`config.mk`:
```
export PLATFORM = ihp-sg13g2
export DESIGN_NAME = alkshseq
export DESIGN_NICKNAME = d
export VERILOG_FILES = /design/src/rtl/alkshseq.sv
export SDC_FILE = /design/constraint.sdc
export NUM_CORES = 1
export LEC_CHECK = 0
export ABC_AREA = 1
export BUFFER_PORTS_ARGS = -buffer_cell sg13g2_buf_2
export CORE_AREA = 22 22 85 88
export DETAILED_ROUTE_END_ITERATION = 8
export DIE_AREA = 0 0 107 110
export HOLD_SLACK_MARGIN = 0.1
export PLACE_DENSITY = 0.56
export SETUP_SLACK_MARGIN = 0.2
export SLEW_MARGIN = 20
export SYNTH_ARGS = -nofsm -noshare
export SYNTH_HDL_FRONTEND = slang
export SYNTH_SLANG_ARGS = --single-unit
```
`constraint.sdc`:
```
create_clock -name clk_h -period 1.6 [get_ports clk_h]
set_input_delay 0 -clock clk_h [delete_from_list [all_inputs] [get_ports clk_h]]
set_output_delay 0 -clock clk_h [all_outputs]
set_load 0.03 [all_outputs]
```
`src/rtl/alkshseq.sv`:
```
// Multi-bit ALU shift sequencer: runs a latched command as one single-bit shift step per clock.
// Latency: first step 1 clock after start, done_h count+1 clocks after start. No backpressure: start_h is ignored while busy_h.
module alkshseq #(
  parameter int CNT_W = 5
) (
  input  logic             clk_h,
  input  logic             reset_l,
  input  logic             start_h,
  input  logic             dir_h,
  input  logic [1:0]       mode_h,
  input  logic [CNT_W-1:0] count_h,
  input  logic             abort_h,
  input  logic             alu_msb_h,
  input  logic             alu_sout_shl_h,
  input  logic             alu_sout_shr_h,
  output logic             alpctl_shl_op_h,
  output logic             alpctl_shr_op_h,
  output logic             alu_sin_h,
  output logic             busy_h,
  output logic             done_h,
  output logic             last_bit_h
);

  typedef enum logic [1:0] {
    S_IDLE  = 2'd0,
    S_SHIFT = 2'd1,
    S_DONE  = 2'd2
  } state_t;

  state_t           r_state;
  state_t           w_next;
  logic             r_dir;
  logic [1:0]       r_mode;
  logic [CNT_W-1:0] r_rem;
  logic             r_last_bit;
  logic             w_op;
  logic             w_sout;
  logic             w_sin;

  assign w_op   = (r_state == S_SHIFT);
  assign w_sout = r_dir ? alu_sout_shr_h : alu_sout_shl_h;

  always_comb begin
    w_next = r_state;
    case (r_state)
      S_IDLE: begin
        if (start_h) begin
          w_next = (count_h != '0) ? S_SHIFT : S_DONE;
        end
      end
      // Abort takes priority over the final step's transition to DONE.
      S_SHIFT: begin
        if (abort_h) begin
          w_next = S_IDLE;
        end else if (r_rem == CNT_W'(1)) begin
          w_next = S_DONE;
        end
      end
      S_DONE:  w_next = S_IDLE;
      default: w_next = S_IDLE;
    endcase
  end

  always_comb begin
    w_sin = 1'b0;
    if (w_op) begin
      case (r_mode)
        2'b00:   w_sin = 1'b0;
        2'b01:   w_sin = 1'b1;
        2'b10:   w_sin = w_sout;
        2'b11:   w_sin = r_dir & alu_msb_h;
        default: w_sin = 1'b0;
      endcase
    end
  end

  always_ff @(posedge clk_h or negedge reset_l) begin
    if (!reset_l) begin
      r_state <= S_IDLE;
    end else begin
      r_state <= w_next;
    end
  end

  // An aborted step is not counted: neither rem nor the carry bit moves on that edge.
  always_ff @(posedge clk_h or negedge reset_l) begin
    if (!reset_l) begin
      r_dir      <= 1'b0;
      r_mode     <= 2'b00;
      r_rem      <= '0;
      r_last_bit <= 1'b0;
    end else begin
      if (r_state == S_IDLE && start_h) begin
        r_dir  <= dir_h;
        r_mode <= mode_h;
        r_rem  <= count_h;
      end else if (w_op && !abort_h) begin
        r_rem      <= r_rem - CNT_W'(1);
        r_last_bit <= w_sout;
      end
    end
  end

  assign alpctl_shl_op_h = w_op & ~r_dir;
  assign alpctl_shr_op_h = w_op & r_dir;
  assign alu_sin_h       = w_sin;
  assign busy_h          = (r_state != S_IDLE);
  assign done_h          = (r_state == S_DONE);
  assign last_bit_h      = r_last_bit;

endmodule

```
==> results of run 1 <==
logic make-up after synthesis:
| family | Yosys count | synth area share [%] |
|---|---|---|
| simple gates | 57 | 40.2 |
| flops | 11 | 44.9 |
| buf+inv | 9 | 4.68 |
| compound gates | 4 | 3.02 |
| mux | 4 | 6.04 |
| xor+xnor | 1 | 1.21 |
worst max path at each step:
stage | end | cells after the start
floorplan | r_state[1] | 5
global placement | r_rem[3] | 4
detailed placement | r_rem[3] | 4
CTS | r_state[1] | 6
global route | r_state[1] | 6
finish | r_state[1] | 6
cell usage after synthesis (all sizes together), types with 2 or more instances:
master and n:
mux2 4, nor3 2, nor2 12, o21ai 3
nor2b 4, inv 9, nand2b 2, nand3 10
nand2 25, dfrbpq 11
sequential cells by signal, indices dropped and copies added, names as in the netlist:
| name | count |
|---|---|
| last_bit_h | 1 |
| r_dir | 1 |
| r_state | 2 |
| r_mode | 2 |
| r_rem | 5 |
what timing repair did:
item,in CTS,in global routing
hold endpoints to repair,13,0
resized for setup,0,0
setup buffers,0,0
hold buffers,11,0
metal layers:
metal	up-vias	global-route usage [%]	routed length, um
Metal3	6	5.35	1220
Metal5	-	0	0
Metal2	287	7.03	1270
Metal4	0	0	14
Metal1	353	-	-
area by class of cell:
cell class,instances,area share (%)
clock buffers,3,1.70
clock inverters,1,0.340
inverters,9,3.51
multi-input cells,66,37.8
flip-flops and latches,11,33.6
repair buffers,32,23.0
metrics by stage:
stage               setup WS, ps  power (uW)  utilization [%]  std cells  area, um2
floorplan                    842         970                -         86       1200
global placement             758        1110             34.4        107       1390
detailed placement           755        1110             34.4        107       1390
CTS                          410        1230             39.6        122       1600
global route                 305        1300             39.6        122       1600
finish                       406        1230             39.6        122       1600
report_power, final:
| part | switching, uW | internal, uW | total [uW] |
|---|---|---|---|
| Combinational | 280 | 223 | 503 |
| Clock | 58.9 | 39.4 | 98.5 |
| Sequential | 72.9 | 551 | 624 |
| Total | 412 | 814 | 1230 |
worst max-delay path, delay by kind of cell, from the launching register on:
family        cells  cell delay [ps]
buf+inv           1              370
simple gates      5              440
flops             1              260
==> flow_summary.yaml, run 1 <==
flow_run:
  drv_cap: 0
die:
  rows: 17
  die_y_um: 110
  io_pins: 21
  die-area_um2: 11800
  initial_core_util_pct: 29.7
  taps: 0
  die_w_um: 107
  coreArea_um2: 4040
timing:
  worst_pin_slew_ps: 280
  rsz0062_at_grt: "no"
  period_needed_ps: 1190
  slew_headroom_pct: 88.8
  fmax_mhz: 838
  hold_slack_ps: 106
  setup_viol: 0
  slew_violations: 0
  drv_fanout: 0
  tns_ps: 0
  min_period_over_period_pct: 74.6
  clock_skew_ps: 0.821
  hold_viol: 0
placement:
  io_buffers: 20
  routabilityCongestion: 0.493
  detailed_place_hpwl_mm: 2.01
pwr:
  peakVddDrop_mv: 1.58
  power.density_nw_per_um2: 765
  p_leak_uw: 0.164
worst_setup_path:
  cp_slowest_cell: "dlygate4sd3_1"
  arrival_ps: 1250
  crit_top_cell: "nand2_1"
  worstReg2RegEnd: "r_state[1]"
  crit_type: "reg2reg"
  startpoint: "r_state[0]"
  reg2regPathDepth: 6
  critPathLaunchType: "flip-flop"
  crit_fanout: 7
  worst_ep_required_time_ps: 1650
  reg2reg_from: "r_state[0]"
  crit_chain: "nand2_2 > nor2_2 > nand2_1 > nand2_1 > nor2_1 > dlygate4sd3_1"
  r2r_slack_ps: 410
  max_stage_delay_ps: 370
  end_kind: "flip-flop"
clock_network:
  cts.sinks: 11
  cts_buffers: 3
  cts_buffer_depth: 2
  htreeDepth: 1
  clk_pin_slew_ps: 70
  clk_latency_ps: 160
  cts_tree: "built"
  cts_root_buf: "buf_2"
final_layout:
  final_common_cell: "buf_2"
  area_delta_synth_final_pct: 33.4
  n_fill_cell: 252
  antenna_cells: 0
  fin_nets: 138
  regArea_um2: 539
  most-common-layout-cells: "buf_2 (23), nand2_1 (22), dlygate4sd3_1 (11), dfrbpq_1 (11), nand3_1 (10)"
  drive_gt1_share_pct: 26.2
  multi_input_area_um2: 606
yosys:
  yosysTopAreaCellShare_pct: 44.9
  synth.distinct_cells: 19
  synth_nets: 101
  synth-seq-cells: 11
  syn_avg_cell_area_um2: 14.0
  netlist_area_um2: 1200
  ys.flop_type: "dfrbpq_1"
  synth-seq-area-share_pct: 44.9
  synth_area_leaders: "dfrbpq_1 (45%), nand2_1 (13%), nand3_1 (7.6%), mux2_1 (6.0%), nor2_1 (5.4%)"
  yosysTopAreaCell: "dfrbpq_1"
  yosysWarningCount: 1
  syn_inst: 86
drt:
  ant_nets: 0
  wirelength_mm: 2.51
  via_count: 646
  vias_per_cell: 5.30
  wl_per_cell_um: 20.6
  drtPass1Iterations: 4
  route.detailed.drc: 0
  drtIter0Drc: 39
grt:
  track_usage_pct: 3.06
  grt_pass1_wl_mm: 3.92
  grt_max_degree: 9
  grt_antenna_before_repair: 0
  grt_pass1_vias: 641
  grt_overflow: 0
min_path:
  hold_end: "r_rem[4]"
  min_from: "abort_h"
  hp-class: "in2reg"
  min_delay_path_depth: 4
run_status:
  status: "finished clean"
Power figures use the tool's default switching activity.
==> run 2: changes to the inputs <==
- PLACE_DENSITY: 0.56 -> 0.58
- clock period: 1.6 -> 0.98 ns (I/O delays scaled with it)
==> run 2 against run 1 <==
Effect of this change:
- first-iteration DRC count increased by 79%
- clock-buffer cell count is the same
- flip-flop and latch count stayed put
- worst hold slack improved by 55 ps
- sequential share of layout area fell by 2.1 points
- die area unchanged
- critical path depth unchanged
- non-clock buffer count is 9 higher
- via count increased by 4.0%
- global-route usage grew 0.17 points
- final cell count increased by 7.4%
- clock power grew 64%
- critical path type unchanged
- largest cell class unchanged
- largest power group unchanged
- highest routed layer unchanged
==> flow_summary.yaml, run 2 (same netlist as run 1, synthesis figures left out) <==
die:
  coreArea_um2: 4040
  die_y_um: 110
  rows: 17
  initial_core_util_pct: 29.7
  taps: 0
  io_pins: 21
  die_w_um: 107
  die-area_um2: 11800
final_layout:
  most-common-layout-cells: "buf_2 (22), nand2_1 (18), dlygate4sd3_1 (11)"
  area_delta_synth_final_pct: 44.4
  fin_nets: 147
  reg_top3: "r_rem x5, r_mode x2, r_state x2"
  multi_input_area_um2: 635
  final_core_util_pct: 42.9
  drive_gt1_share_pct: 34.4
  n_fill_cell: 260
  final_common_cell: "buf_2"
  regArea_um2: 546
  largest_register: "r_rem"
  antenna_cells: 0
  final_cell_area_um2: 1730
  largest_register_ffs: 5
run_status:
  status: "finished clean"
drt:
  wl_per_cell_um: 20.3
  drt-metal2-wl_mm: 1.34
  drtIter0Drc: 70
  wirelength_mm: 2.66
  route.detailed.drc: 0
  vias_per_cell: 5.13
  drtPass1Iterations: 4
  ant_nets: 0
  wl_metal3_mm: 1.31
  wl_metal4_um: 9
  via_count: 672
min_path:
  hp-class: "in2reg"
worst_setup_path:
  end_kind: "flip-flop"
  max_stage_delay_ps: 220
  crit_family: "simple AND/OR/NAND/NOR gates"
  worst_ep_required_time_ps: 1040
  crit_type: "reg2reg"
  crit_chain: "buf_1 > nor3_2 > buf_8 > nand2b_1 > nand3_1 > nand2_1"
  cp_slowest_cell: "dfrbpq_2"
  critPathLaunchType: "flip-flop"
  arrival_ps: 840
  cp_num_buf_inv: 2
  crit_fanout: 8
timing:
  worst_pin_slew_ps: 208
  slew_headroom_pct: 91.7
  min_period_over_period_pct: 79.7
  fmax_mhz: 1280
  slew_violations: 0
  hold_viol: 0
  setup_viol: 0
  drv_fanout: 0
  tns_ps: 0
  hold_slack_ps: 161
  rsz0062_at_grt: "yes"
  period_needed_ps: 781
  clock_skew_ps: 2.49
pwr:
  p_leak_uw: 0.154
  power.density_nw_per_um2: 1260
  peakVddDrop_mv: 4.76
  p_total_uw: 2180
clock_network:
  cts_buffer_depth: 2
  htreeDepth: 1
  clk_pin_slew_ps: 70
  cts_tree: "built"
  cts_root_buf: "buf_2"
  cts_buffers: 3
  cts.sinks: 11
  clk_latency_ps: 170
grt:
  grt_overflow: 0
  grt_pass1_vias: 704
  grt_max_degree: 9
  track_usage_pct: 3.23
  grt_pass1_wl_mm: 4.21
  grt_antenna_before_repair: 0
flow_run:
  drv_cap: 0
placement:
  detailed_place_hpwl_mm: 1.97
  post_dp_cell_area_um2: 1390
  io_buffers: 20
  routabilityCongestion: 0.495
## run 2: cell types whose count changed in the layout (fill, tap and decap cells not counted), moves of 2 or more
cell,delta
nand2_1,-4
dfrbpq_2,+4
buf_1,+8
nor2_1,-4
buf_8,+2
dfrbpq_1,-4
nor2_2,+4
nand2_2,+4
## run 2: layout make-up
class | instances | share of cell area (%)
Sequential cell | 11 | 31.5
Multi-Input combinational cell | 66 | 36.6
Inverter | 9 | 3.24
Clock buffer | 3 | 1.57
Timing Repair Buffer | 41 | 26.8
Clock inverter | 1 | 0.314
## run 2: worst reg2reg max path, stage by stage (launching register included)
cell,delay [ps]
dfrbpq_2,220
buf_1,80
nor3_2,110
buf_8,110
nand2b_1,70
nand3_1,50
nand2_1,40
## run 2: per-layer routing
layer	GRT usage [%]	part of all wire, %	vias up
Metal5	0	0	-
Metal4	0	0.34	0
Metal3	5.48	49	6
Metal2	7.64	50	296
Metal1	-	-	370
## run 2: report_power, final
group,internal (uW),switching (uW)
Sequential,913,124
Clock,64.4,97.9
Combinational,470,514
Total,1450,736
## run 2: worst paths after layout
kind	to	from	slack, ps	cells past startpoint
min reg2reg	last_bit_h	last_bit_h	330	1
max in group asynchronous	r_mode[1]	reset_l	300	3
min	r_dir	start_h	160	3
max reg2reg	r_rem[3]	r_state[1]	200	6
min in group asynchronous	r_rem[0]	reset_l	410	2
max	r_rem[3]	r_state[1]	200	6
## run 2: repair_timing
action	CTS	global route
endpoints found under the setup margin	9	12
hold endpoints to repair	12	3
setup buffers	6	3
resized for setup	3	11
hold buffers	9	2
pin swaps	3	5
## run 2: per-stage QoR
| stage | setup slack (ps) | std cells |
|---|---|---|
| 2_1_floorplan | 222 | 86 |
| 3_3_place_gp | 136 | 107 |
| 3_5_place_dp | 133 | 107 |
| 4_1_cts | 204 | 126 |
| 5_1_grt | 143 | 131 |
| 6_report | 199 | 131 |
==> run 3: changes to the inputs <==
- ABC_AREA: 1 -> 0
- PLACE_DENSITY: 0.58 -> 0.54
- clock period: 0.98 -> 0.8 ns (I/O delays scaled with it)
==> run 3 against run 2 <==
Effect of this change:
- the flow now finishes with violations (setup timing)
- flip-flop and latch count did not move
- sequential power grew 9.6%
- sequential share of layout area decreased by 0.24 points
- fmax fell by 7.3%
- critical path type unchanged
- largest cell class is now buffers
- highest routed layer unchanged
==> flow_summary.yaml, run 3 <==
min_path:
  min_delay_path_depth: 4
  min_from: "alu_sout_shl_h"
  hold_end: "last_bit_h"
  hp-class: "in2reg"
worst_setup_path:
  end_kind: "flip-flop"
  crit_fanout: 4
  crit_type: "reg2reg"
  r2r_slack_ps: -40
  reg2regPathDepth: 5
  arrival_ps: 890
  worstReg2RegEnd: "r_rem[0]"
  reg2reg_from: "r_state[1]"
  worst_ep_required_time_ps: 850
  critPathLaunchType: "flip-flop"
pwr:
  power.density_nw_per_um2: 1310
  p_total_uw: 2280
  p_leak_uw: 0.155
  peakVddDrop_mv: 7.68
die:
  taps: 0
  die-area_um2: 11800
  rows: 17
  coreArea_um2: 4040
  die_y_um: 110
  die_w_um: 107
  initial_core_util_pct: 27.2
  io_pins: 21
clock_network:
  htreeDepth: 1
  cts_buffer_depth: 2
  cts_buffers: 3
  clk_latency_ps: 170
  cts_root_buf: "buf_2"
  cts.sinks: 11
  cts_tree: "built"
  clk_pin_slew_ps: 70
run_status:
  violations: "setup timing"
  status: "finished with violations"
timing:
  setup_viol: 9
  hold_viol: 0
  setup_slack_ps: -42.6
  slew_violations: 0
  tns_ps: -253
  clock_skew_ps: 5.57
  worst_pin_slew_ps: 222
  slew_headroom_pct: 91.2
  fmax_mhz: 1190
  period_needed_ps: 843
  min_period_over_period_pct: 105
  rsz0062_at_grt: "yes"
  drv_fanout: 0
drt:
  ant_nets: 0
  route.detailed.drc: 0
  vias_per_cell: 5.36
  via_count: 649
  wirelength_mm: 2.64
  wl_per_cell_um: 21.8
  drtPass1Iterations: 3
  drtIter0Drc: 36
grt:
  grtUsagemetal3_pct: 4.87
  grt_antenna_before_repair: 0
  grt_overflow: 0
  grt_pass1_vias: 652
  track_usage_pct: 3.21
  grt_pass1_wl_mm: 3.99
  metal4_usage_pct: 0
  grtUsagemetal2_pct: 8.33
  grt_max_degree: 8
  grt.busiest_layer: "Metal2"
placement:
  post_dp_cell_area_um2: 1360
  dp.cells: 97
  io_buffers: 20
  detailed_place_hpwl_mm: 1.92
  routabilityCongestion: 0.494
flow_run:
  drv_cap: 0
yosys:
  yosysTopAreaCell: "dfrbpq_1"
  synth-seq-area-share_pct: 49.1
  syn_avg_cell_area_um2: 16.4
  yosysTopAreaCellShare_pct: 49.1
  yosysWarningCount: 1
  synth-seq-cells: 11
  synth_nets: 82
  ys_top_cells_by_count: "dfrbpq_1 (11), a21oi_1 (9), nor2b_1 (6)"
  synth.distinct_cells: 21
  ys.flop_type: "dfrbpq_1"
  synth_area_leaders: "dfrbpq_1 (49%), a21oi_1 (7.4%), mux2_1 (5.0%), nor2b_1 (5.0%), a22oi_1 (4.9%)"
  netlist_area_um2: 1100
  syn_inst: 67
  synth_most_common_cell: "dfrbpq_1"
final_layout:
  most-common-layout-cells: "buf_2 (25), buf_1 (14), dlygate4sd3_1 (10)"
  final_common_cell: "buf_2"
  drive_gt1_share_pct: 37.2
  instances_no_fill: 121
  final_cell_area_um2: 1740
  antenna_cells: 0
  final_core_util_pct: 43.1
  reg_top3: "r_rem x5, r_mode x2, r_state x2"
  area_delta_synth_final_pct: 58.7
  fin_nets: 137
  n_fill_cell: 261
  largest_register: "r_rem"
  largest_register_ffs: 5
[run 3: metal layers]
metal / part of all wire [%] / wire length [um]
Metal2: 55 / 1440
Metal3: 44 / 1170
Metal4: 1.0 / 27
Metal5: 0 / 0
[run 3: report_power, final]
part           switching (uW)  total, uW  internal (uW)
Sequential                106       1140           1040
Combinational             437        936            499
Clock                     117        196           78.9
[run 3: cells by family (layout without fill, tap and decap cells)]
| kind of cell | count (synthesis) | in the layout | share of synthesized area, % |
|---|---|---|---|
| XOR/XNOR | 1 | 1 | 1.32 |
| AND/OR/NAND/NOR | 26 | 26 | 23.3 |
| multiplexers | 3 | 3 | 4.96 |
| flip-flops | 11 | 11 | 49.1 |
| buffers and inverters | 6 | 60 | 3.31 |
| AO/OA/AOI/OAI | 20 | 20 | 18.0 |
[run 3: worst max-delay path: stages, from the launching register on]
cell and delay (ps):
dfrbpq_2 210, nand2b_2 150, buf_1 100, nor3_2 100, a21o_1 100, a21o_1 70
[run 3: area by class of cell]
type | instances | area (um2) | share of cell area, %
repair buffers | 51 | 582 | 33.4
multi-input cells | 50 | 550 | 31.6
flip-flops and latches | 11 | 544 | 31.3
inverters | 5 | 32.7 | 1.88
clock buffers | 3 | 27.2 | 1.56
clock inverters | 1 | 5.44 | 0.313
[run 3: timing repair]
item                                    4_1_cts  5_1_grt
hold endpoints to repair                     17        0
cloned                                        0        0
pin swaps                                     4        1
setup buffers                                 5        5
gates resized for setup                      14        8
endpoints found under the setup margin       16       16
hold buffers                                 10        0
[run 3: how the worst max path moves through the flow]
stage               startpoint  slack, ps         to
floorplan           r_state[1]         -3   r_rem[3]
global placement    r_state[1]        -30   r_rem[0]
detailed placement  r_state[1]        -40   r_rem[0]
CTS                  r_mode[1]        -30  alu_sin_h
global route        r_state[1]       -120   r_rem[2]
finish              r_state[1]        -40   r_rem[0]
[run 3: metrics by stage]
| step | hold slack [ps] | setup WS [ps] |
|---|---|---|
| after floorplan | 97.0 | -2.99 |
| after global placement | 188 | -30.8 |
| after detailed placement | 192 | -37.8 |
| after CTS | 104 | -25.6 |
| after global routing | 108 | -118 |
| final | 116 | -42.6 |
